===== src/rtl/spi_slave_pkg.sv =====
// Shared definitions for the SPI slave: register byte offsets, STATUS/IE
// bit positions and the transfer FSM state encoding.
package spi_slave_pkg;

  localparam logic [15:0] ADDR_CTRL   = 16'h0000;
  localparam logic [15:0] ADDR_MODE   = 16'h0008;
  localparam logic [15:0] ADDR_STATUS = 16'h000C;
  localparam logic [15:0] ADDR_DATA   = 16'h0010;
  localparam logic [15:0] ADDR_IE     = 16'h0014;

  localparam int ST_RX_VALID    = 0;
  localparam int ST_TX_EMPTY    = 1;
  localparam int ST_RX_OVERRUN  = 2;
  localparam int ST_TX_UNDERRUN = 3;
  localparam int ST_BUSY        = 4;

  typedef enum logic {
    S_IDLE = 1'b0,
    S_XFER = 1'b1
  } state_t;

endpackage


===== src/rtl/spi_slave_sync.sv =====
// Synchroniser chain for one asynchronous SPI pin, followed by a history
// flop so rising/falling edges of the synchronised level can be flagged.
module spi_slave_sync #(
  parameter int SYNC_STAGES = 2
) (
  input  logic clk,
  input  logic rst,
  input  logic din,
  output logic level,
  output logic rise,
  output logic fall
);

  logic [SYNC_STAGES-1:0] sync_p;
  logic                   hist_p;

  // Shift the pin through the synchroniser and remember the previous sample
  always_ff @(posedge clk) begin
    if (rst) begin
      sync_p <= '0;
      hist_p <= 1'b0;
    end else begin
      sync_p <= {sync_p[SYNC_STAGES-2:0], din};
      hist_p <= sync_p[SYNC_STAGES-1];
    end
  end

  assign level = sync_p[SYNC_STAGES-1];
  assign rise  = level & ~hist_p;
  assign fall  = ~level & hist_p;

endmodule


===== src/rtl/spi_slave.sv =====
// Memory-mapped SPI slave: oversamples SCK/CS_N/MOSI in the clk domain and
// exchanges 8-bit MSB-first frames in any CPOL/CPHA mode.
module spi_slave
  import spi_slave_pkg::*;
#(
  parameter int SYNC_STAGES = 2
) (
  input  logic        clk,
  input  logic        rst,
  input  logic [15:0] rw_addr,
  input  logic        wr_en,
  input  logic [31:0] wr_data,
  input  logic [3:0]  wr_strb,
  input  logic        rd_en,
  output logic [31:0] rd_data,
  input  logic        spi_sck,
  input  logic        spi_cs_n,
  input  logic        spi_mosi,
  output logic        spi_miso,
  output logic        spi_miso_oe,
  output logic        irq
);

  state_t      state, state_nx;
  logic        en, cpha, cpol;
  logic [3:0]  ie;
  logic        rx_valid, rx_overrun, tx_underrun, tx_full;
  logic [7:0]  tx_reg, rx_reg, shift_tx;
  logic [6:0]  shift_rx;
  logic [2:0]  bit_cnt;
  logic        pend_udr;
  logic        start, stop;

  logic sck_lvl, sck_rise, sck_fall;
  logic cs_lvl, cs_rise, cs_fall;
  logic mosi_s, mosi_rise, mosi_fall;
  logic sync_unused;

  spi_slave_sync #(.SYNC_STAGES(SYNC_STAGES)) u_sync_sck (
    .clk(clk), .rst(rst), .din(spi_sck),
    .level(sck_lvl), .rise(sck_rise), .fall(sck_fall)
  );
  spi_slave_sync #(.SYNC_STAGES(SYNC_STAGES)) u_sync_cs (
    .clk(clk), .rst(rst), .din(spi_cs_n),
    .level(cs_lvl), .rise(cs_rise), .fall(cs_fall)
  );
  spi_slave_sync #(.SYNC_STAGES(SYNC_STAGES)) u_sync_mosi (
    .clk(clk), .rst(rst), .din(spi_mosi),
    .level(mosi_s), .rise(mosi_rise), .fall(mosi_fall)
  );

  assign sync_unused = ^{sck_lvl, cs_lvl, mosi_rise, mosi_fall, wr_data[31:8]};

  // Register bus decode
  logic wr_ok, wr_ctrl, wr_mode, wr_status, wr_dat, wr_ie, rd_dat;
  assign wr_ok     = wr_en && (wr_strb == 4'b1111);
  assign wr_ctrl   = wr_ok && (rw_addr == ADDR_CTRL);
  assign wr_mode   = wr_ok && (rw_addr == ADDR_MODE);
  assign wr_status = wr_ok && (rw_addr == ADDR_STATUS);
  assign wr_dat    = wr_ok && (rw_addr == ADDR_DATA);
  assign wr_ie     = wr_ok && (rw_addr == ADDR_IE);
  assign rd_dat    = rd_en && (rw_addr == ADDR_DATA);

  // SCK edge roles for the current mode; edges only count inside a frame
  logic lead, trail, xfer, sample_ev, shift_ev, byte_done;
  logic tx_load, load_empty, pend_set, udr_set;
  assign lead      = cpol ? sck_fall : sck_rise;
  assign trail     = cpol ? sck_rise : sck_fall;
  assign xfer      = (state == S_XFER) && !stop;
  assign sample_ev = xfer && (cpha ? trail : lead);
  assign shift_ev  = xfer && (cpha ? lead : trail);
  assign byte_done = sample_ev && (bit_cnt == 3'd7);

  // With CPHA=0 the next byte is loaded on the trailing edge after the last
  // bit, before the master has committed to another byte. An empty load there
  // is only reported as underrun once the next byte really starts clocking,
  // so a frame ending cleanly never flags a spurious underrun.
  assign tx_load    = (start && !cpha) || (shift_ev && (bit_cnt == 3'd0));
  assign load_empty = tx_load && !tx_full;
  assign pend_set   = load_empty && !cpha && !start;
  assign udr_set    = (load_empty && (cpha || start)) || (sample_ev && pend_udr);

  logic [3:0] status_lo;
  assign status_lo = {tx_underrun, rx_overrun, ~tx_full, rx_valid};

  // FSM state register
  always_ff @(posedge clk) begin
    if (rst) state <= S_IDLE;
    else     state <= state_nx;
  end

  // FSM next state: frame starts on CS falling while enabled, ends on CS
  // rising or when the block is disabled
  always_comb begin
    state_nx = state;
    start    = 1'b0;
    stop     = 1'b0;
    case (state)
      S_IDLE: if (cs_fall && en) begin
        state_nx = S_XFER;
        start    = 1'b1;
      end
      S_XFER: if (cs_rise || !en) begin
        state_nx = S_IDLE;
        stop     = 1'b1;
      end
      default: state_nx = S_IDLE;
    endcase
  end

  // Shift registers, bit counter and deferred-underrun flag
  always_ff @(posedge clk) begin
    if (rst) begin
      shift_tx <= 8'h00;
      shift_rx <= 7'h00;
      bit_cnt  <= 3'd0;
      pend_udr <= 1'b0;
    end else begin
      if (tx_load)       shift_tx <= tx_full ? tx_reg : 8'h00;
      else if (shift_ev) shift_tx <= {shift_tx[6:0], 1'b0};

      if (sample_ev) shift_rx <= {shift_rx[5:0], mosi_s};

      if ((state != S_XFER) || stop) bit_cnt <= 3'd0;
      else if (sample_ev)             bit_cnt <= bit_cnt + 3'd1;

      if ((state != S_XFER) || stop) pend_udr <= 1'b0;
      else if (pend_set)              pend_udr <= 1'b1;
      else if (sample_ev)             pend_udr <= 1'b0;
    end
  end

  // CPU-visible registers and flags; later assignments give sets priority
  always_ff @(posedge clk) begin
    if (rst) begin
      en          <= 1'b0;
      cpha        <= 1'b0;
      cpol        <= 1'b0;
      ie          <= 4'h0;
      tx_reg      <= 8'h00;
      tx_full     <= 1'b0;
      rx_reg      <= 8'h00;
      rx_valid    <= 1'b0;
      rx_overrun  <= 1'b0;
      tx_underrun <= 1'b0;
      irq         <= 1'b0;
    end else begin
      if (wr_ctrl) en <= wr_data[0];
      if (wr_mode && (state == S_IDLE)) begin
        cpha <= wr_data[0];
        cpol <= wr_data[1];
      end
      if (wr_ie) ie <= wr_data[3:0];

      if (tx_load) tx_full <= 1'b0;
      if (wr_dat) begin
        tx_reg  <= wr_data[7:0];
        tx_full <= 1'b1;
      end

      if (rd_dat) rx_valid <= 1'b0;
      if (byte_done) begin
        rx_reg   <= {shift_rx, mosi_s};
        rx_valid <= 1'b1;
      end

      if (wr_status && wr_data[ST_RX_OVERRUN])  rx_overrun  <= 1'b0;
      if (wr_status && wr_data[ST_TX_UNDERRUN]) tx_underrun <= 1'b0;
      if (byte_done && rx_valid && !rd_dat)     rx_overrun  <= 1'b1;
      if (udr_set)                              tx_underrun <= 1'b1;

      irq <= |(status_lo & ie);
    end
  end

  // Combinational read mux
  always_comb begin
    rd_data = 32'd0;
    if (rd_en) begin
      case (rw_addr)
        ADDR_CTRL:   rd_data = {31'd0, en};
        ADDR_MODE:   rd_data = {30'd0, cpol, cpha};
        ADDR_STATUS: rd_data = {27'd0, (state == S_XFER), status_lo};
        ADDR_DATA:   rd_data = {24'd0, rx_reg};
        ADDR_IE:     rd_data = {28'd0, ie};
        default:     rd_data = 32'd0;
      endcase
    end
  end

  assign spi_miso    = (state == S_XFER) ? shift_tx[7] : 1'b0;
  assign spi_miso_oe = (state == S_XFER);

endmodule


===== config.mk =====
export PLATFORM = asap7
export DESIGN_NAME = spi_slave
export DESIGN_NICKNAME = d
export VERILOG_FILES = /design/src/rtl/spi_slave_pkg.sv /design/src/rtl/spi_slave_sync.sv /design/src/rtl/spi_slave.sv
export SDC_FILE = /design/constraint.sdc
export NUM_CORES = 1
export LEC_CHECK = 0
export BUFFER_PORTS_ARGS = -buffer_cell BUFx2_ASAP7_75t_R
export CAP_MARGIN = 20
export CORE_MARGIN = 1.2
export CORE_UTILIZATION = 35
export CORNER = TC
export DETAILED_ROUTE_END_ITERATION = 16
export PLACE_DENSITY = 0.65
export RECOVER_POWER = 50
export SLEW_MARGIN = 20
export SYNTH_ARGS = -nofsm -noshare
export SYNTH_HDL_FRONTEND = slang
export SYNTH_SLANG_ARGS = --single-unit

===== constraint.sdc =====
# times in ps, capacitances in fF
create_clock -name clk -period 325 [get_ports clk]
set_input_delay 16.25 -clock clk [delete_from_list [all_inputs] [get_ports clk]]
set_output_delay 16.25 -clock clk [all_outputs]
set_load 2 [all_outputs]

== Word-level counts from Yosys, hierarchy flattened ==
Cells that the tools add are included.

* Bitwise logic cells: 11
* Equality and inequality tests: 6
* Magnitude comparators: 0
* Div/mod/pow operators: 0
* Add/sub/neg operators: 1
* Shifts and indexed selects: 0
* Multiply operators: 0
* Reductions and logical operators: 45
* Mux-type cells: 26

{| class="wikitable"
|+ Operator list
! kind !! number
|-
| $pmux 8 s5 || 1
|-
| $eq 16x4->1 const B || 2
|-
| $eq 16x5->1 const B || 2
|-
| $mux 8 || 4
|-
| $logic_and 1x1->1 || 24
|-
| $mux 1 || 20
|-
| $logic_not 16->1 || 1
|-
| $reduce_bool 2->1 || 6
|-
| $logic_not 1->1 || 6
|-
| $not 1->1 || 6
|-
| $logic_or 1x1->1 || 5
|-
| $and 1x1->1 || 4
|-
| $and 4x4->4 || 1
|-
| $eq 4x4->1 const B || 1
|-
| $reduce_or 4->1 || 1
|-
| $add 3x1->3 const B || 1
|-
| $eq 3x3->1 const B || 1
|-
| $logic_not 3->1 || 1
|-
| $pmux 1 s2 || 1
|-
| $reduce_or 2->1 || 1
|}

* ROM bits: 0
* Memories kept: 0
* Output and inout bits: 35
* RAM bits: 0
* Bits in latches: 0
* Flip-flop bits (word level): 56

== Depth between registers and ports, before layout ==
Gate-level depths: netlist of the first run.

* Depth in word-level cells: 14
* Mapped depth: 8
* Mapped depth without buffers: 5

== Cells and area by module ==
Synthesis of the first run repeated with hierarchy kept, for this count alone.

* Cell total of the unflattened synthesis: 328
* Area, all modules: 43.565 um^2

{| class="wikitable"
|+ Modules (own cells, without submodules)
! module !! area each (um^2) !! seq. area each (um^2) !! cells each !! instances
|-
| spi_slave || 39.060 || 13.997 || 298 || 1
|-
| spi_slave_sync || 1.502 || 0.875 || 10 || 3
|}

== Worst setup path after synthesis of the first run ==
No wires, ideal clock.

* Path type: reg2reg
* Start point: reg cpha
* End point: reg rx_reg[7]
* Arrival: 261.5 ps
* Stages on the path, launching flop included: 9
* Clock period less this slack: 281.6 ps
* Data required time: 304.9 ps
* Path buffers: 3
* Path slack: 43.4 ps
* Cell sequence: DFFHQNx1 -> BUFx3 -> XNOR2x2 -> OR3x1 -> AO211x2 -> BUFx3 -> BUFx3 -> NAND2x1 -> OA211x2

* Cells in the longest elaborated chain, start to end: 3

{| class="wikitable"
|+ RTL lines
! what !! line !! source
|-
| start: declaration || spi_slave.sv:25 || <nowiki>logic en, cpha, cpol;</nowiki>
|-
| start signal: assignment || spi_slave.sv:150 || <nowiki>cpha <= wr_data[0];</nowiki>
|-
| $mux 1 || spi_slave.sv:70 || <nowiki>assign sample_ev = xfer && (cpha ? trail : lead);</nowiki>
|-
| $logic_and 1x1->1 || spi_slave.sv:70 ||
|-
| $logic_and 1x1->1 || spi_slave.sv:72 || <nowiki>assign byte_done = sample_ev && (bit_cnt == 3'd7);</nowiki>
|-
| end signal: assignment || spi_slave.sv:163 || <nowiki>rx_reg <= {shift_rx, mosi_s};</nowiki>
|-
| end: declaration || spi_slave.sv:28 || <nowiki>logic [7:0] tx_reg, rx_reg, shift_tx;</nowiki>
|}

Every way passes these cells.
A chain may end at the register's enable or synchronous reset.

== Worst setup path after layout of the first run ==
* Start point: reg ie[0]
* End point: out rd_data[0]

* Cells in the longest elaborated chain, start to end: 2

{| class="wikitable"
|+ RTL lines
! what !! line !! source
|-
| start: declaration || spi_slave.sv:26 || <nowiki>logic [3:0] ie;</nowiki>
|-
| start signal: assignment || spi_slave.sv:153 || <nowiki>if (wr_ie) ie <= wr_data[3:0];</nowiki>
|-
| $pmux 8 s5 || spi_slave.sv:180 || <nowiki>case (rw_addr)</nowiki>
|-
| $mux 8 || spi_slave.sv:179 || <nowiki>if (rd_en) begin</nowiki>
|-
| end: declaration || spi_slave.sv:15 || <nowiki>output logic [31:0] rd_data,</nowiki>
|}

Every way passes these cells.

==> impl_metrics.ini, run 1 <==
[worst_setup_path]
worst-r2r-setup-slack_ps = 37
regToRegStartpoint = cpha
r2r-end = shift_rx[3]
worstPathArrival_ps = 282
reg2regPathDepth = 6
critPathKind = reg2out
end_kind = primary output
worstPathRequired_ps = 309
cp_max_fo = 3
crit_path_start_kind = register

[floorplan]
rows = 40
core_area_um2 = 118
top_level_ports = 94
start_util_pct = 35.9
die_y_um = 13.4
die_x_um = 13.4
fp.dieArea_um2 = 179

[place]
place_area_um2 = 46.1
hpwl_um = 595
io_buffers = 45
gp_congestion = 0.535
dp.cells = 434

[detailed_routing]
routedWlPerCell_um = 1.74
drt_iter0_markers = 107
wirelength_um = 800
ant_nets = 0
vias_per_cell = 6.23
drt_pass1_iterations = 2
drc = 0
vias = 2868

[power]
power_density_nw_per_um2 = 7480
ir_drop_v = 0.00223
p_leak_nw = 44.1
totalPowerFinal_mw = 0.365

[timing]
skew_ps = 4.67
slew_headroom_pct = 62.5
clock.fmax_ghz = 3.36
post-route-period-util_pct = 91.6
rsz0062_at_grt = false
setup_viol = 0
finalHoldViolCount = 0
slew_viol_final = 0
tightest_slew_ps = 120
layout_min_cycle_time_ps = 298
fin_setup_tns_ps = 0

[cells_and_area]
antenna_cells = 0
layout.cells.non_filler = 460
final_common_cell = BUFx2
layout-drive-gt1-share_pct = 41.6
syn2layout_area_growth_pct = 15.3
final_area_um2 = 48.8
final_util_pct = 41.4
mostFrequentLayoutCells = BUFx2, DFFHQNx1, OA211x2, NAND2x1, INVx1
nets = 438

[worst_hold_path]
worstHoldPathType = in2reg
hp-start = rst
min_to = shift_tx[4]
worstHoldPathCells = 3

[global_routing]
grt_pass1_vias = 2730
grt_util_m4_pct = 1.70
grt_start_max_net_pins = 40
use_m3_pct = 9.73
gr-total-overflow = 0
grt_busiest_layer = M2
grt_usage_pct = 5.38
grt_util_m2_pct = 13.2
grt_pass1_wl_mm = 1.28

[yosys]
synthTopCellsByArea = DFFHQNx1, OA211x2, NAND2x1, BUFx2, OR3x1
synth_top_cell_by_area = DFFHQNx1
ys_ff_latch = 56
yosysSeqAreaShare_pct = 38.6
synthesis.area_um2 = 42.3
ys.flop_type = DFFHQNx1
synth_cell_types = 34
async_reset_ff_share_pct = 0
synth_top_area_share_pct = 38.6
yosys_warnings = 1
syn_avg_cell_area_um2 = 0.132
syn_inst = 321

[clock_network]
clk_latency_ps = 61
cts_root_buf = BUFx4
cts_tree = built
cts.path.max_buffers = 2
cts.sinks = 56
cts-htree-levels = 2
clkSlewWorstSetupHoldPaths_ps = 33
cts_setup_buffers = 0
cts-resized-gates = 0
postCtsHoldBufs = 18
numCtsBuffers = 5

[outcome]
status = complete, no violations

[job]
maxCapViolCount = 0
## logic make-up (layout without fill, tap and decap cells)
kind of cell	count (synthesis)	in the layout	synth area share, %
other cells	1	24	0.103
flops	56	56	38.6
buf+inv	70	106	11.2
xor+xnor	3	3	1.14
simple gates	114	114	24.6
compound gates	77	77	24.3
## synth_stat cells (2+ instances only)
cell type	n
OAI22x1	2
AOI21x1	6
OR3x1	19
OA211x2	33
NAND2x1	31
OR2x2	16
NOR2x1	16
AND2x2	8
AO21x1	8
OA22x2	2
AND5x1	2
OR4x1	13
OR5x1	2
BUFx6f	2
OAI21x1	3
BUFx3	4
OA221x2	7
AOI211x1	7
BUFx2	37
AND3x1	4
DFFHQNx1	56
OA21x2	5
XNOR2x2	2
INVx1	26
## metal layers
layer	wire (um)	part of all wire [%]
M2	352	44
M3	349	44
M4	71	8.9
M5	26	3.3
M6	0	0
M7	0	0
## where the power goes
part | total (mW) | internal, mW | switching, mW
combinational | 0.0247 | 0.0108 | 0.0138
clock | 0.136 | 0.0637 | 0.0727
sequential | 0.204 | 0.203 | 0.000855
## cell type report
type	instances	area, um2
Tie cell	24	1.05
Timing Repair Buffer	72	5.34
Clock inverter	2	0.452
Clock buffer	6	0.948
Fill cell	556	69.0
Sequential cell	56	16.3
Tap cell	80	2.33
Inverter	26	1.14
Multi-Input combinational cell	194	21.2
## critical path: stages (launching register included)
cell and delay, ps:
DFFHQNx1 68, AND2x2 29, AO21x1 21, OR3x1 29, OA211x2 37, AOI21x1 12, BUFx2 24
## worst max-delay path by stage
stage	end	from	slack, ps	depth (start not counted)
CTS	rd_data[0]	ie[0]	26	6
detailed placement	tx_reg[4]	rw_addr[15]	36	7
finish	rd_data[0]	ie[0]	27	6
global placement	tx_reg[6]	rw_addr[15]	38	7
floorplan	rx_reg[7]	cpha	43	8
global route	rd_data[0]	ie[0]	20	6
## stage by stage
step	worst slack, ps	hold slack (ps)
floorplan	43.4	22.3
global placement	38.2	39.1
detailed placement	35.9	39.1
CTS	26.0	0.679
global route	19.5	0.112
finish	27.2	0.677
(Power assumes the default switching activity.)
==> run 2: changes to the inputs <==
--- a/config.mk
+++ b/config.mk
@@ -10,8 +10,9 @@
 export CORE_MARGIN = 1.2
 export CORE_UTILIZATION = 35
 export CORNER = TC
+export CTS_BUF_LIST = BUFx16f_ASAP7_75t_R
 export DETAILED_ROUTE_END_ITERATION = 16
-export PLACE_DENSITY = 0.65
+export PLACE_DENSITY = 0.57
 export RECOVER_POWER = 50
 export SLEW_MARGIN = 20
 export SYNTH_ARGS = -nofsm -noshare
==> constraint.sdc (replaced) <==
# times in ps, capacitances in fF
create_clock -name clk -period 350 [get_ports clk]
set_input_delay 17.5 -clock clk [delete_from_list [all_inputs] [get_ports clk]]
set_output_delay 17.5 -clock clk [all_outputs]
set_load 2 [all_outputs]
==> run 2 against run 1 <==
Compared with the run above:
- critical path depth rose by 1
- largest power group unchanged
- sequential cell count did not move
- global-route usage rose by 0.092 points
- first-iteration DRC count fell by 44%
- sequential share of layout area rose by 0.47 points
- worst hold slack improved by 4.7 ps
- via count fell by 1.4%
- highest routed layer unchanged
- non-clock buffer count fell by 18
==> impl_metrics.ini, run 2 (synthesized netlist as in run 1, its figures left out) <==
[power]
p_int_mw = 0.320
seqPwrFrac_pct = 47.7
p_leak_nw = 44.2
totalPowerFinal_mw = 0.404
power_density_nw_per_um2 = 8390
switching_share_pct = 20.7
pwr-share-comb_pct = 5.0
ir_drop_v = 0.00356
p_clk_share_pct = 47.3
switchingPower_mw = 0.0836

[worst_setup_path]
end_kind = primary output
worstPathRequired_ps = 333
slowest_stage = OR5x1
crit_path_start_kind = primary input
critPathBufInv = 2
path_cells = BUFx2 -> OR4x1 -> OR5x1 -> OR2x2 -> AO21x1 -> AOI21x1 -> BUFx2
cpPeakStageDelay_ps = 74
crit_family = simple AND/OR/NAND/NOR gates
critPathKind = in2out
cp_max_fo = 10
crit_path_start = rw_addr[15]
regToRegStartpoint = cpha
worstPathArrival_ps = 269
critPathMostFrequentCell = BUFx2

[place]
dp.cells = 431
io_buffers = 45
hpwl_um = 606
gp_congestion = 0.552

[worst_hold_path]
worstHoldPathType = in2reg
hp-start = wr_data[6]

[floorplan]
top_level_ports = 94
die_y_um = 13.4
die_x_um = 13.4
rows = 40
start_util_pct = 35.9
core_area_um2 = 118
fp.dieArea_um2 = 179

[timing]
finalHoldViolCount = 0
rsz0062_at_grt = false
slew_headroom_pct = 40.0
hold_slack_ps = 5.39
tightest_slew_ps = 192
fin_setup_tns_ps = 0
skew_ps = 4.93
layout_min_cycle_time_ps = 287
setup_viol = 0
post-route-period-util_pct = 82.0
slew_viol_final = 0
clock.fmax_ghz = 3.49

[clock_network]
cts.sinks = 56
cts-resized-gates = 0
cts.path.max_buffers = 2
cts_root_buf = BUFx16f
cts-htree-levels = 2
clk_latency_ps = 44
cts_tree = built
numCtsBuffers = 5
clkSlewWorstSetupHoldPaths_ps = 17

[cells_and_area]
antenna_cells = 0
layout-drive-gt1-share_pct = 38.7
final_common_cell = DFFHQNx1
layout.cells.non_filler = 442
syn2layout_area_growth_pct = 13.7
nets = 420
mostFrequentLayoutCells = DFFHQNx1, BUFx2, OA211x2, NAND2x1, INVx1

[global_routing]
grt_pass1_wl_mm = 1.27
grt_pass1_vias = 2617
grt_start_max_net_pins = 33
gr-total-overflow = 0
grt_usage_pct = 5.47

[detailed_routing]
ant_nets = 0
vias = 2828
vias_per_cell = 6.40
drt_iter0_markers = 60
routedWlPerCell_um = 1.84
drt_pass1_iterations = 4
drc = 0
wirelength_um = 814

[job]
maxCapViolCount = 0

[outcome]
status = complete, no violations
-- run 2: power groups by stage --
stage               combinational, mW  sequential (mW)  clock [mW]
floorplan                      0.0157            0.198           0
CTS                            0.0202            0.193       0.194
detailed placement             0.0196            0.198           0
finish                         0.0204            0.192       0.191
global placement               0.0196            0.198           0
global route                   0.0216            0.192       0.199
-- run 2: timing repair --
| item | in CTS | in global routing |
|---|---|---|
| endpoints found under the hold margin | 3 | 0 |
| setup buffers | 0 | 0 |
| hold buffers | 3 | 0 |
-- run 2: worst reg2reg max path, stage delays in order, from the launching register on --
cell      delay, ps
DFFHQNx1         78
XNOR2x2          48
OR3x1            38
AOI21x1          24
BUFx3            40
NAND2x1          16
OA211x2          36
-- run 2: worst paths after layout --
| kind | to | slack [ps] | cells after the start |
|---|---|---|---|
| worst min register to register | u_sync_cs.sync_p[1] | 48 | 1 |
| worst max register to register | shift_rx[6] | 63 | 6 |
| worst max-delay path | rd_data[3] | 63 | 7 |
| worst min-delay path | tx_reg[6] | 5 | 2 |
-- run 2: per-stage QoR --
step,worst slack (ps),instance area [um2],utilization [%]
2_1_floorplan,68.4,43.3,-
3_3_place_gp,58.7,45.8,38.9
3_5_place_dp,60.2,45.8,38.9
4_1_cts,61.7,48.1,40.8
5_1_grt,53.7,48.1,40.8
6_report,63.2,48.1,40.8
-- run 2: final cells by class --
| class | count | area, um2 |
|---|---|---|
| fillers | 590 | 69.7 |
| clock buffers | 6 | 1.92 |
| flip-flops and latches | 56 | 16.3 |
| repair buffers | 54 | 4.01 |
| clock inverters | 2 | 0.131 |
| tie cells | 24 | 1.05 |
| well taps | 80 | 2.33 |
| multi-input cells | 194 | 21.2 |
| inverters | 26 | 1.14 |
-- run 2: metal layers --
| layer | wire length (um) | up-vias | track usage, % |
|---|---|---|---|
| M7 | 0 | - | 0 |
| M2 | 369 | 1528 | 13.4 |
| M1 | - | 1153 | - |
| M3 | 351 | 120 | 9.75 |
| M5 | 26 | 0 | 1.86 |
| M4 | 67 | 27 | 1.86 |
| M6 | 0 | 0 | 0 |
